## src/rtl/inst_fetch.sv

```systemverilog
// Instruction fetch/issue: walks a PC through a synchronous-read instruction
// memory and presents one instruction per cycle to decode, honouring stall and HALT.
module inst_fetch #(
   parameter int IMEM_AW = 8,
   parameter int INST_W  = 16
) (
   input  logic               clk,
   input  logic               rst_n,
   input  logic               start,
   input  logic               stall,
   output logic [IMEM_AW-1:0] imem_addr,
   output logic               imem_en,
   input  logic [INST_W-1:0]  imem_rdata,
   output logic [INST_W-1:0]  inst,
   output logic               inst_valid,
   output logic [IMEM_AW-1:0] inst_pc,
   output logic               halted
);

   localparam logic [3:0] OP_HALT = 4'hF;

   typedef enum logic [1:0] {
      S_IDLE,
      S_FETCH0,
      S_RUN,
      S_HALT
   } state_t;

   state_t             state_q, state_d;
   logic [IMEM_AW-1:0] fptr_q, fptr_d;
   logic [INST_W-1:0]  inst_q, inst_d;
   logic [IMEM_AW-1:0] inst_pc_q, inst_pc_d;
   logic               inst_valid_q, inst_valid_d;
   logic               halted_q, halted_d;
   logic [3:0]         rdata_op;

   assign rdata_op = imem_rdata[INST_W-1 -: 4];

   always_comb begin
      state_d      = state_q;
      fptr_d       = fptr_q;
      inst_d       = inst_q;
      inst_pc_d    = inst_pc_q;
      inst_valid_d = inst_valid_q;
      halted_d     = halted_q;
      imem_en      = 1'b0;
      case (state_q)
         S_IDLE: begin
            fptr_d = '0;
            if (start) begin
               state_d = S_FETCH0;
            end
         end
         S_FETCH0: begin
            imem_en = 1'b1;
            fptr_d  = fptr_q + IMEM_AW'(1);
            state_d = S_RUN;
         end
         S_RUN: begin
            // While stalled the memory keeps its output, so the pending word survives.
            if (!stall) begin
               if (rdata_op == OP_HALT) begin
                  inst_valid_d = 1'b0;
                  halted_d     = 1'b1;
                  state_d      = S_HALT;
               end else begin
                  inst_d       = imem_rdata;
                  inst_pc_d    = fptr_q - IMEM_AW'(1);
                  inst_valid_d = 1'b1;
                  imem_en      = 1'b1;
                  fptr_d       = fptr_q + IMEM_AW'(1);
               end
            end
         end
         S_HALT: begin
            inst_valid_d = 1'b0;
            if (start) begin
               halted_d = 1'b0;
               fptr_d   = '0;
               state_d  = S_FETCH0;
            end
         end
         default: begin
            state_d = S_IDLE;
         end
      endcase
   end

   always_ff @(posedge clk or negedge rst_n) begin
      if (!rst_n) begin
         state_q      <= S_IDLE;
         fptr_q       <= '0;
         inst_q       <= '0;
         inst_pc_q    <= '0;
         inst_valid_q <= 1'b0;
         halted_q     <= 1'b0;
      end else begin
         state_q      <= state_d;
         fptr_q       <= fptr_d;
         inst_q       <= inst_d;
         inst_pc_q    <= inst_pc_d;
         inst_valid_q <= inst_valid_d;
         halted_q     <= halted_d;
      end
   end

   assign imem_addr  = fptr_q;
   assign inst       = inst_q;
   assign inst_pc    = inst_pc_q;
   assign inst_valid = inst_valid_q;
   assign halted     = halted_q;

endmodule

```

## config.mk

```make
export PLATFORM = asap7
export DESIGN_NAME = inst_fetch
export DESIGN_NICKNAME = d
export VERILOG_FILES = /design/src/rtl/inst_fetch.sv
export SDC_FILE = /design/constraint.sdc
export NUM_CORES = 1
export LEC_CHECK = 0
export BUFFER_PORTS_ARGS = -buffer_cell BUFx2_ASAP7_75t_R
export CORE_AREA = 1.2 1.2 7.5 12.3
export CORNER = TC
export DETAILED_ROUTE_END_ITERATION = 16
export DIE_AREA = 0 0 8.7 13.5
export PLACE_DENSITY = 0.66
export SYNTH_ARGS = -nofsm -noshare
export SYNTH_HDL_FRONTEND = slang
export SYNTH_SLANG_ARGS = --single-unit
```

## constraint.sdc

```tcl
# times in ps, capacitances in fF
create_clock -name clk -period 250 [get_ports clk]
set_clock_uncertainty 5 [all_clocks]
set_input_delay 25 -clock clk [delete_from_list [all_inputs] [get_ports clk]]
set_output_delay 25 -clock clk [all_outputs]
set_load 10 [all_outputs]
```

==> out/qor.yml, run 1 <==
route:
  wl_m2_um: 174
  topRoutingLayerUsed: "M5"
  vias_per_cell: 4.99
  route.m3.wl_um: 290
  routedWlPerCell_um: 1.34
  finalWirelength_um: 540
  wl_m4_um: 35
  detail-route-antenna-nets: 0
  drt_iter0_drc: 32
  firstDrtPassIters: 3
  route.detailed.drc: 0
  routed-via-count: 2007
synthesis:
  synth-seq-cells: 36
  synthCells: 191
  ys_warn_count: 1
  syn_avg_cell_area_um2: 0.140
  ys_seq_area_frac: 0.512
  synth_top_area_share: 0.512
  synth_top_area_cell: "DFFASRHQNx1"
  netlist_area_um2: 26.7
  synthTopCellsByArea: "DFFASRHQNx1, AO21x1, NOR2x1, INVx1, XNOR2x2"
  synthFlopType: "DFFASRHQNx1"
  ys_async_sr_fraction: 1.00
  synth.distinct_cells: 24
final_layout:
  stdcell_count: 402
  fillers: 374
  seq_area_um2: 13.6
  mostFrequentLayoutCells: "BUFx2, INVx1, DFFASRHQNx1, TIEHIx1, AO21x1"
  multi_input_area_um2: 10.6
  diodes: 0
  nets: 341
  layout_commonest_cell: "BUFx2"
  finalInstanceArea_um2: 38.2
  areaGrowthSynthToFinish_pct: 43.4
  drive_above_1_share: 0.407
floorplan:
  design.core.area_um2: 67.1
  dieArea_um2: 117
  io_pins: 55
  initial_core_util: 0.397
  die_h_um: 13.5
  rows: 40
  chipWidth_um: 8.70
grt:
  grt.overflow.total: 0
  gr-usage-all-layers: 0.0585
  grt_max_degree: 49
  grt_pass1_wl_um: 878
  grt_pass1_vias: 2012
sta:
  slew_viol_final: 0
  min_period_ps: 249
  slew_headroom: 0.490
  setup_violations: 0
  worst_slew_pin_slew_ps: 163
  rsz0062_at_grt: "true"
  hold_viol_final: 0
  fin_tns_setup_ps: 0
  max_freq_mhz: 4010
  whs_ps: 1.34
  finalCritPeriodShare: 0.998
pwr:
  switchingPower_w: 0.000568
  finalPower_w: 0.00117
  pwr_density_cell_nw_per_um2: 30500
  comb_power_share: 0.638
  p_leak_nw: 25.7
  p_sw_frac: 0.486
  intPower_w: 0.000600
  p_seq_frac: 0.264
  ir_worst_vdd_mv: 6.81
  clkPwrFrac: 0.098
setup_path:
  critPathKind: "register to register"
  cp.arrival_ps: 282
  worstPathMaxFanout: 4
  cp-start-kind: "register"
  cp-end-kind: "register"
  required_ps: 282
placed_design:
  port_buffers: 54
  hpwl_um: 404
  place_congestion: 0.518
  placed_area_um2: 34.7
  dp_cells: 361
clock_network:
  cts_tree: "done"
  clockBufferDepth: 2
  clock_tree.root_cell: "BUFx4"
  clkTransAtPathRegs_ps: 22
  cts_buffers: 5
  insertion_delay_ps: 55
  clock_sinks: 36
  htreeDepth: 2
status:
  run_status: "finished clean"
job:
  max_cap_violations: 0
worst_hold_path:
  min_path_type: "input pin to register"
-- stage by stage --
step	setup WS (ps)	utilization
after global routing	-4.15	0.570
final	0.610	0.570
after CTS	-0.196	0.562
after floorplan	-8.81	-
after global placement	17.8	0.517
after detailed placement	14.0	0.517
-- timing repair --
| action | in CTS | in global routing |
|---|---|---|
| resized for setup | 5 | 4 |
| setup buffers | 4 | 1 |
| setup endpoints to repair | 2 | 4 |
| hold buffers | 24 | 4 |
| pin swaps | 2 | 3 |
| endpoints found under the hold margin | 54 | 4 |
-- cell families (layout without fill, tap and decap cells) --
group / after synthesis / after routing / share of synthesized area
other: 1 / 36 / 0.00164
buffers and inverters: 48 / 144 / 0.0925
AOI/OAI and AO/OA: 47 / 47 / 0.168
and+or+nand+nor: 51 / 51 / 0.177
xor gates and xnor gates: 8 / 8 / 0.0481
DFF: 36 / 36 / 0.512
-- path summary, 6_finish.rpt --
check | from | end | slack [ps] | depth (start not counted)
max in group asynchronous | rst_n | inst[5] | 200 | 2
max | state_q[0] | imem_addr[5] | 0.6 | 7
max reg2reg | state_q[0] | imem_addr[5] | 0.6 | 7
min | imem_rdata[14] | inst[14] | 1 | 3
min reg2reg | inst_pc[0] | inst_pc[0] | 67 | 2
min in group asynchronous | rst_n | imem_addr[3] | 2 | 2
-- sequential cells by signal, indices dropped and copies added (netlist names) --
| name | count |
|---|---|
| imem_addr | 8 |
| halted | 1 |
| state_q | 2 |
| inst_pc | 8 |
| inst_valid | 1 |
| inst | 16 |
-- area by class of cell --
| cell class | instances | share of cell area |
|---|---|---|
| Sequential cell | 36 | 0.357 |
| Multi-Input combinational cell | 106 | 0.277 |
| Timing Repair Buffer | 97 | 0.196 |
| Tap cell | 80 | 0.0610 |
| Inverter | 39 | 0.0458 |
| Tie cell | 36 | 0.0412 |
| Clock buffer | 7 | 0.0206 |
| Clock inverter | 1 | 0.00191 |
-- layer usage --
metal | global-route usage | vias up
M1 | - | 823
M2 | 0.101 | 1042
M3 | 0.131 | 101
M4 | 0.0214 | 41
M5 | 0.0319 | 0
M6 | 0 | 0
M7 | 0 | -
-- synth_stat cells, drive strengths merged (2+ instances only) --
library cell  instances
OR4                   2
NOR2                 25
AND3                  8
INV                  39
AOI21                 5
AND4                  3
OA21                  4
AO21                 35
BUF                   9
AND2                  5
DFFASRHQN            36
OR2                   2
NOR3                  2
XNOR2                 8
OR3                   2
-- worst max-delay path, cell delays in order, from the launching register on --
cell and delay, ps:
DFFASRHQNx1 65, INVx2 13, BUFx3 22, BUFx3 20, NOR3x1 18, OR2x2 28, AND5x1 41, AO21x1 17
-- power groups by stage --
stage / Clock (W) / Sequential, W / Combinational [W]
4_1_cts: 0.000116 / 0.000309 / 0.000741
3_3_place_gp: 0 / 0.000312 / 0.000713
6_report: 0.000115 / 0.000308 / 0.000745
3_5_place_dp: 0 / 0.000313 / 0.000716
5_1_grt: 0.000122 / 0.000313 / 0.000774
2_1_floorplan: 0 / 0.000309 / 0.000594
(Power assumes the default switching activity.)
==> run 2, diff against run 1 <==
CORE_AREA = 1.2 1.2 11.1 8.4   (was 1.2 1.2 7.5 12.3)
DIE_AREA = 0 0 12.3 9.6   (was 0 0 8.7 13.5)
PLACE_DENSITY = 0.65   (was 0.66)
==> run 2 against run 1 <==
  * Largest cell class unchanged
  * Clock-buffer cell count unchanged
  * Non-clock buffer count increased by 2
  * Via count increased by 0.15%
  * Final cell count decreased by 6.7%
  * Sequential share of layout area increased by 0.74 points
  * Critical endpoint unchanged
  * First-iteration DRC count increased by 75%
  * Global-route usage decreased by 0.28 points
  * Sequential power about the same
  * Core utilization decreased by 2.7 points
  * Final area decreased by 2.0%
==> out/qor.yml, run 2 (synthesized netlist as in run 1, its figures left out) <==
sta:
  hold_viol_final: 0  # unchanged
  setup_violations: 0  # unchanged
  worst_slew_pin_slew_ps: 160  # -2.59 ps
  finalCritPeriodShare: 0.996  # -0.00146
  min_period_ps: 249  # -0.366 ps
  rsz0062_at_grt: "true"
  whs_ps: 2.09  # +0.743 ps
  fin_tns_setup_ps: 0  # unchanged
  setup_slack_ps: 0.976  # +0.366 ps
  slew_headroom: 0.498  # +0.00811
  slew_viol_final: 0  # unchanged
  max_freq_mhz: 4020  # +0.15%
clock_network:
  clkTransAtPathRegs_ps: 32  # +10 ps
  clockBufferDepth: 2  # unchanged
  clock_sinks: 36  # unchanged
  cts_tree: "done"
  insertion_delay_ps: 51  # -4 ps
  clock_tree.root_cell: "BUFx2"
  cts_buffers: 5  # unchanged
  htreeDepth: 2  # unchanged
grt:
  grt_pass1_vias: 1969  # -2.1%
  grt.overflow.total: 0  # unchanged
  grt_pass1_wl_um: 863  # -1.7%
  gr-usage-all-layers: 0.0557  # -0.00276
  grt_max_degree: 49  # unchanged
setup_path:
  cp-startpoint: "state_q[0]"
  required_ps: 280  # -2 ps
  crit_buf_inv: 3  # unchanged
  slowest_stage: "DFFASRHQNx1"
  r2r_end: "imem_addr[5]"
  cp-end-kind: "register"
  cp.arrival_ps: 280  # -2 ps
  cp.depth: 7  # unchanged
  critPathKind: "register to register"
  endpoint: "imem_addr[5]"
  crit_family: "flip-flops"
  worstPathCellList: "INVx2, BUFx6f, BUFx6f, AO21x1, OR2x2, AND5x1, AO21x1"
  worstPathMaxFanout: 5  # +1
  cp-start-kind: "register"
  reg2regPathDepth: 7  # unchanged
  worstReg2RegStart: "state_q[0]"
  r2r_slack_ps: 1  # about the same
  cpPeakStageDelay_ps: 70  # +5 ps
final_layout:
  diodes: 0  # unchanged
  nets: 343  # +0.59%
  layout_commonest_cell: "BUFx2"
  mostFrequentLayoutCells: "BUFx2, INVx1, DFFASRHQNx1, TIEHIx1, AO21x1"
  fillers: 366  # -2.1%
  largest_reg_flops: 16  # unchanged
  areaGrowthSynthToFinish_pct: 40.5
  drive_above_1_share: 0.406  # -0.00126
floorplan:
  initial_core_util: 0.386  # -0.0111
  chipWidth_um: 12.3  # +41%
  die_h_um: 9.60  # -29%
  dieArea_um2: 118  # +0.54%
  rows: 26  # -35%
  io_pins: 55  # unchanged
  design.core.area_um2: 69.0  # +2.9%
placed_design:
  place_congestion: 0.507  # -2.1%
  pre_cts_slack_ps: 8.03  # -5.96 ps
  port_buffers: 54  # unchanged
  hpwl_um: 373  # -7.6%
route:
  detail-route-antenna-nets: 0  # unchanged
  finalWirelength_um: 510  # -5.6%
  firstDrtPassIters: 3  # unchanged
  drt_iter0_drc: 56  # +75%
  wl_m2_um: 210  # +21%
  routedWlPerCell_um: 1.36  # +1.2%
  route.detailed.drc: 0  # unchanged
  vias_per_cell: 5.36  # +7.4%
  route.m3.wl_um: 231  # -20%
  routed-via-count: 2010  # +0.15%
  wl_m4_um: 47  # +34%
worst_hold_path:
  min_path_type: "input pin to register"
  hold_path_depth: 3  # unchanged
job:
  max_cap_violations: 0  # unchanged
pwr:
  p_leak_nw: 25.9  # +0.90%
  finalPower_w: 0.00115  # -1.4%
  ir_worst_vdd_mv: 9.03  # +33%
  pwr_density_cell_nw_per_um2: 30700  # +0.63%
status:
  run_status: "finished clean"
==> run 2: cell types whose count changed in the layout (fill, tap and decap cells not counted) <==
cell    delta
NOR2x1     +1
BUFx4      -5
BUFx2      +5
NOR2x2     -1
BUFx6f     +2
BUFx3      -1
BUFx4f     +1
INVx3      -1
==> run 2: through the flow <==
step | cells | utilization | cell area [um2]
floorplan | 226 | - | 28.2
global placement | 333 | 0.490 | 33.8
detailed placement | 333 | 0.490 | 33.8
CTS | 365 | 0.530 | 36.6
global route | 375 | 0.543 | 37.5
finish | 375 | 0.543 | 37.5
==> run 2: final cells by class <==
type	count	area, um2	share of cell area
clock buffers	7	0.642	0.0171
inverters	39	1.75	0.0467
multi-input cells	106	10.5	0.281
flip-flops and latches	36	13.6	0.364
well taps	52	1.52	0.0405
tie cells	36	1.57	0.0420
repair buffers	99	7.81	0.209
==> run 2: metal layers <==
| metal | part of all wire | global-route usage |
|---|---|---|
| M3 | 0.45 | 0.105 |
| M7 | 0 | 0 |
| M2 | 0.41 | 0.127 |
| M6 | 0 | 0 |
| M4 | 0.092 | 0.0244 |
| M5 | 0.039 | 0.0167 |
==> run 2: timing repair <==
item / 4_1_cts / 5_1_grt
setup endpoints to repair: 2 / 7
hold buffers: 21 / 8
gates resized for setup: 5 / 4
pin swaps: 1 / 6
endpoints found under the hold margin: 53 / 8
setup buffers: 4 / 2
==> run 2: power by group <==
group	total [W]	internal [W]	switching, W	leakage (nW)
Combinational	0.000750	0.000291	0.000458	19.2
Sequential	0.000308	0.000256	0.0000518	5.97
Clock	0.0000937	0.0000411	0.0000526	0.716
==> run 2: how the worst min path moves through the flow <==
stage,startpoint,to,slack [ps]
2_1_floorplan,rst_n,halted,-1
3_3_place_gp,imem_rdata[5],inst[5],45
3_5_place_dp,imem_rdata[5],inst[5],45
4_1_cts,imem_rdata[15],inst[15],0.06
5_1_grt,imem_rdata[13],inst[13],0.08
6_report,imem_rdata[7],inst[7],2
==> run 2: worst reg2reg max path: cells and delay by family (launching register included) <==
family / cells / stage delay [ps]
AO/OA/AOI/OAI: 2 / 40
AND/OR/NAND/NOR: 2 / 65
flip-flops: 1 / 70
buffers and inverters: 3 / 54
